**config.mk**
```make
export PLATFORM = asap7
export DESIGN_NAME = alu_uart_sequencer
export DESIGN_NICKNAME = d
export VERILOG_FILES = /design/src/rtl/alu_uart_sequencer.sv
export SDC_FILE = /design/constraint.sdc
export NUM_CORES = 1
export LEC_CHECK = 0
export BUFFER_PORTS_ARGS = -buffer_cell BUFx2_ASAP7_75t_R
export CORE_AREA = 1 1 10.7 10.9
export CORNER = TC
export CTS_CLUSTER_SIZE = 30
export DETAILED_ROUTE_END_ITERATION = 12
export DIE_AREA = 0 0 11.7 11.9
export GPL_TIMING_DRIVEN = 0
export PLACE_DENSITY_LB_ADDON = 0.12
export SLEW_MARGIN = 20
export SYNTH_ARGS = -nofsm -noshare
export SYNTH_HDL_FRONTEND = slang
export SYNTH_SLANG_ARGS = --single-unit
```
**constraint.sdc**
```tcl
# times in ps, capacitances in fF
create_clock -name i_clk -period 240 [get_ports i_clk]
set_input_delay 72 -clock i_clk [delete_from_list [all_inputs] [get_ports i_clk]]
set_output_delay 72 -clock i_clk [all_outputs]
set_load 2 [all_outputs]
```
**src/rtl/alu_uart_sequencer.sv**
```systemverilog
// Byte-stream sequencer for the shared ALU: collects A, B and opcode bytes, then returns the result over valid/ready.
// Optional inter-byte timeout enabled by defining ALU_SEQ_TIMEOUT_EN.
module alu_uart_sequencer #(
   parameter int unsigned NB_DATA = 8,
   parameter int unsigned NB_OP   = 6,
   parameter int unsigned TIMEOUT = 100000
) (
   input  logic               i_clk,
   input  logic               i_reset,
   input  logic [NB_DATA-1:0] i_rx_data,
   input  logic               i_rx_valid,
   output logic [NB_DATA-1:0] o_alu_data_A,
   output logic [NB_DATA-1:0] o_alu_data_B,
   output logic [NB_OP-1:0]   o_alu_op,
   input  logic [NB_DATA-1:0] i_alu_result,
   output logic [NB_DATA-1:0] o_tx_data,
   output logic               o_tx_valid,
   input  logic               i_tx_ready,
   output logic               o_busy,
   output logic               o_timeout
);

   typedef enum logic [2:0] {
      S_WAIT_A,
      S_WAIT_B,
      S_WAIT_OP,
      S_EXEC,
      S_SEND
   } state_e;

   state_e             state_q, state_d;
   logic [NB_DATA-1:0] a_q, a_d;
   logic [NB_DATA-1:0] b_q, b_d;
   logic [NB_OP-1:0]   op_q, op_d;
   logic [NB_DATA-1:0] tx_q, tx_d;
   logic               txv_q, txv_d;
   logic               expire_c;

   if (TIMEOUT < 2) begin : g_timeout_chk
      $error("TIMEOUT must be >= 2");
   end

`ifdef ALU_SEQ_TIMEOUT_EN
   localparam int unsigned CNT_W = $clog2(TIMEOUT);

   logic [CNT_W-1:0] cnt_q, cnt_d;
   logic             tmo_q;
   logic             counting_c;

   // Counter idles at zero outside the operand/opcode waits and restarts on every accepted byte.
   always_comb begin
      cnt_d      = '0;
      expire_c   = 1'b0;
      counting_c = (state_q == S_WAIT_B) || (state_q == S_WAIT_OP);
      if (counting_c && !i_rx_valid) begin
         if (cnt_q == CNT_W'(TIMEOUT - 1)) begin
            expire_c = 1'b1;
         end else begin
            cnt_d = cnt_q + CNT_W'(1);
         end
      end
   end

   always_ff @(posedge i_clk or negedge i_reset) begin
      if (!i_reset) begin
         cnt_q <= '0;
         tmo_q <= 1'b0;
      end else begin
         cnt_q <= cnt_d;
         tmo_q <= expire_c;
      end
   end

   assign o_timeout = tmo_q;
`else
   assign expire_c  = 1'b0;
   assign o_timeout = 1'b0;
`endif

   // Next-state and register updates; a byte arriving in the expiry cycle takes priority.
   always_comb begin
      state_d = state_q;
      a_d     = a_q;
      b_d     = b_q;
      op_d    = op_q;
      tx_d    = tx_q;
      txv_d   = txv_q;
      case (state_q)
         S_WAIT_A: begin
            if (i_rx_valid) begin
               a_d     = i_rx_data;
               state_d = S_WAIT_B;
            end
         end
         S_WAIT_B: begin
            if (i_rx_valid) begin
               b_d     = i_rx_data;
               state_d = S_WAIT_OP;
            end else if (expire_c) begin
               state_d = S_WAIT_A;
            end
         end
         S_WAIT_OP: begin
            if (i_rx_valid) begin
               op_d    = i_rx_data[NB_OP-1:0];
               state_d = S_EXEC;
            end else if (expire_c) begin
               state_d = S_WAIT_A;
            end
         end
         S_EXEC: begin
            tx_d    = i_alu_result;
            txv_d   = 1'b1;
            state_d = S_SEND;
         end
         S_SEND: begin
            if (txv_q && i_tx_ready) begin
               txv_d   = 1'b0;
               state_d = S_WAIT_A;
            end
         end
         default: begin
            state_d = S_WAIT_A;
            txv_d   = 1'b0;
         end
      endcase
   end

   always_ff @(posedge i_clk or negedge i_reset) begin
      if (!i_reset) begin
         state_q <= S_WAIT_A;
         a_q     <= '0;
         b_q     <= '0;
         op_q    <= '0;
         tx_q    <= '0;
         txv_q   <= 1'b0;
      end else begin
         state_q <= state_d;
         a_q     <= a_d;
         b_q     <= b_d;
         op_q    <= op_d;
         tx_q    <= tx_d;
         txv_q   <= txv_d;
      end
   end

   assign o_alu_data_A = a_q;
   assign o_alu_data_B = b_q;
   assign o_alu_op     = op_q;
   assign o_tx_data    = tx_q;
   assign o_tx_valid   = txv_q;
   assign o_busy       = (state_q != S_WAIT_A);

endmodule

```
# Word-level counts from Yosys, hierarchy flattened
# Index checks and enable logic that the tools add are counted.
[totals]
output_inout_bits = 33
word_cells = 31
reg_bits = 34
[classes]
reduce_logical = 9
n_mux = 7
n_bitwise = 1
eq_ne = 8
[op_table]
columns = ["cell", "n"]
rows = [
  ["$pmux 3 s5", 1],
  ["$mux 3", 4],
  ["$ne 2x2->1 const B", 4],
  ["$reduce_and 2->1", 4],
  ["$eq 3x2->1 const B", 2],
  ["$reduce_and 4->1", 1],
  ["$eq 3x1->1 const B", 1],
  ["$eq 3x3->1 const B", 1],
  ["$logic_not 3->1", 1],
  ["$pmux 1 s3", 1],
  ["$reduce_bool 3->1", 1],
  ["$reduce_or 3->1", 1],
  ["$logic_and 1x1->1", 1],
  ["$mux 1", 1],
  ["$not 1->1", 1],
]

# Logic depth before layout (Yosys ltp)
[logic_depth]
word_depth = 4
depth_mapped = 6
mapped_depth_nobuf = 3

# Worst setup path after synthesis
# OpenSTA, ideal clock, no wires.
[synth_path]
kind = "input to register"
startpoint = "in i_rx_valid"
endpoint = "reg a_q[5], in the netlist o_alu_data_A[5]"
setup_time_ps = 8.4
t_required_ps = 231.6
cell_stages = 6
n_path_buf = 3
slack_ps = 33.2
arrival_ps = 198.4
path_cell_list = "BUFx6f > AND4x1 > BUFx6f > BUFx12f > NOR2x1 > AO21x2"
[synth_between]
elab_chain_cells = 1
[synth_lines]
columns = ["element", "line", "rtl"]
rows = [
  ["start: declaration", "11", "input logic i_rx_valid,"],
  ["$reduce_and 2->1 (no line)", "n/a", ""],
  ["end signal: assignment", "132", "a_q <= '0;"],
  ["end signal: assignment", "139", "a_q <= a_d;"],
  ["end: declaration", "32", "logic [NB_DATA-1:0] a_q, a_d;"],
]
# No other way between the ends.
# A chain may end at the register's enable or synchronous reset.

# Worst setup path in the final report
[layout_path]
startpoint = "reg state_q[1]"
endpoint = "out o_busy"
[layout_between]
elab_chain_cells = 1
[layout_lines]
columns = ["element", "line", "rtl"]
rows = [
  ["start: declaration", "31", "state_e state_q, state_d;"],
  ["start signal: assignment", "138", "state_q <= state_d;"],
  ["$reduce_bool 3->1", "152", "assign o_busy = (state_q != S_WAIT_A);"],
  ["end: declaration", "19", "output logic o_busy,"],
]
# No other way between the ends.

==> flow_summary.json <==
{
  "die_y_um": 11.9,
  "cp.arrival_ps": 179,
  "p_leak_nw": 20.8,
  "yosys-top-cells-count": "INVx1, DFFASRHQNx1, AO21x1",
  "hp-start": "i_rx_data[7]",
  "root_buffer": "BUFx2",
  "drt_wl_total_um": 542,
  "fin_util": 0.340,
  "post-synth-top-count-cell": "INVx1",
  "min_path_type": "in2reg",
  "wl_m2_um": 217,
  "tritoncts": "done",
  "min_period_ps": 251,
  "finalSetupViolCount": 1,
  "finalCritPeriodShare": 1.05,
  "grt_use_total": 0.0491,
  "hold_viol_final": 0,
  "die-area_um2": 139,
  "final_layout_size_suffix_gt1_frac": 0.372,
  "grt_pass1_wl_um": 841,
  "r2r_end": "o_tx_data[7]",
  "portBuffers": 50,
  "clock_skew_ps": 5.78,
  "p_per_area_nw_per_um2": 28600,
  "core_um2": 94.0,
  "violations": "setup timing",
  "synthCells": 160,
  "grt_max_degree": 35,
  "num_vias": 1764,
  "r2r_start": "state_q[1]",
  "dieWidth_um": 11.7,
  "netlist_area_um2": 23.0,
  "fin_ws_ps": -11.4,
  "status": "finished with violations",
  "clock_path_buffers": 2,
  "rrSetupSlack_ps": 9,
  "ir_drop_v": 0.00540,
  "routed_via_density": 5.35,
  "crit_required_ps": 168,
  "wl_per_cell_um": 1.64,
  "reg2regPathDepth": 5,
  "io_pins": 53,
  "max_freq_ghz": 3.98,
  "dr_wl_m3_um": 242,
  "yosys_warnings": 1,
  "drc": 0,
  "place.gp.congestion": 0.501,
  "cts_made_buffers": 5,
  "yosysTopAreaCell": "DFFASRHQNx1",
  "rsz0062_at_grt": "true",
  "worstPathMaxFanout": 2,
  "max_slew_margin": 0.522,
  "synth_top_area_frac": 0.559,
  "htreeDepth": 2,
  "synth_area_leaders": "DFFASRHQNx1, AO21x1, AND4x1, INVx1, OR4x1",
  "grt.overflow.total": 0,
  "drv_cap": 0,
  "worstHoldPathCells": 2,
  "clk_latency_ps": 53,
  "synth.distinct_cells": 21,
  "floorplan.initialDensity": 0.245,
  "cts.sinks": 34,
  "avgSynthCellArea_um2": 0.144,
  "drtIter0Drc": 34,
  "hpwl_um": 390,
  "grt_pass1_vias": 1702,
  "critPathCaptureType": "primary output",
  "ys_ff_latch": 34,
  "area_growth_pct": 38.7,
  "clk_pin_slew_ps": 36,
  "hold-worst-slack_ps": 37.3,
  "finish.net_count": 277,
  "ant_nets": 0,
  "row_count": 36,
  "slew_violations": 0,
  "worst_pin_slew_ps": 153,
  "start_kind": "flip-flop",
  "diodes": 0,
  "synthFlopType": "DFFASRHQNx1",
  "whs_endpoint": "o_alu_data_A[7]",
  "async_reset_ff_frac": 1.00,
  "ys_seq_area_frac": 0.559,
  "dr.pass1.iters": 3,
  "path_class": "reg2out",
  "routed-wl-m4_um": 52,
  "dp_slack_ps": 5.58
}
-- stage by stage --
step / TNS (ps) / total power, mW / instances / instance area [um^2]
after floorplan: 0 / 0.637 / 193 / 24.5
after global placement: 0 / 0.767 / 315 / 30.2
after detailed placement: 0 / 0.768 / 315 / 30.2
after CTS: -16.5 / 0.908 / 328 / 31.6
after global routing: -22.7 / 0.955 / 330 / 32.0
final: -11.4 / 0.913 / 330 / 32.0
-- worst max path at each step --
| stage | from | endpoint | cells after the start |
|---|---|---|---|
| finish | state_q[1] | o_busy | 3 |
| global route | state_q[2] | o_busy | 3 |
| CTS | state_q[2] | o_busy | 3 |
| detailed placement | state_q[1] | o_busy | 3 |
| global placement | state_q[1] | o_busy | 3 |
| floorplan | i_rx_valid | o_alu_data_A[5] | 6 |
-- cells in the final DEF, fill, tap and decap left out --
cell type / count
AND2x4: 1
NOR2x1: 8
BUFx3: 9
INVx4: 1
OR2x2: 1
BUFx12f: 1
AO32x1: 1
INVx1: 34
BUFx8: 1
AO21x2: 2
INVx2: 2
AND3x1: 2
BUFx2: 59
BUFx10: 1
TIEHIx1: 34
TIELOx1: 1
NAND2x2: 1
AND4x1: 15
BUFx6f: 4
OA211x2: 1
OA21x2: 9
NAND2x1: 2
AO21x1: 21
OR4x1: 10
DFFASRHQNx1: 34
AND2x2: 3
-- cell type report --
type / instances / area, um^2
buffer: 11 / 1.22
timing repair buffer: 57 / 4.34
tie: 35 / 1.53
multi-input combinational: 77 / 7.44
fill: 519 / 62.0
inverter: 36 / 1.60
sequential: 34 / 12.9
tap: 72 / 2.10
clock buffer: 7 / 0.744
clock inverter: 1 / 0.0875
-- timing repair --
action                                  CTS  global route
setup buffers                             5             2
endpoints found under the setup margin    1             3
resized for setup                         4             4
hold buffers                              0             0
pin swaps                                 1             0
endpoints found under the hold margin     0             0
gates cloned                              0             0
-- critical path, stage by stage, from the launching register on --
cell and delay (ps):
DFFASRHQNx1 72, BUFx6f 25, NAND2x2 11, BUFx6f 17
-- registers in the layout (all words and copies together), names as in the netlist --
| signal | count |
|---|---|
| state_q | 3 |
| o_alu_data_B | 8 |
| o_alu_op | 6 |
| o_alu_data_A | 8 |
| o_tx_data | 8 |
| o_tx_valid | 1 |
-- report_power, final --
group          switching, mW  internal, mW
clock                 0.0594        0.0545
combinational          0.244         0.241
sequential            0.0338         0.280
total                  0.337         0.576
-- cell families after synthesis --
logic type / Yosys count / share of synthesized area
compound gates: 34 / 0.139
flops: 34 / 0.559
other cells: 2 / 0.00380
buf+inv: 47 / 0.119
simple gates: 43 / 0.179
-- metal layers --
layer / track usage / share of wire
M2: 0.109 / 0.40
M3: 0.0941 / 0.45
M4: 0.0202 / 0.096
M5: 0.0180 / 0.055
M6: 0 / 0
M7: 0 / 0
Note: power is estimated with default switching activity, not from simulation.
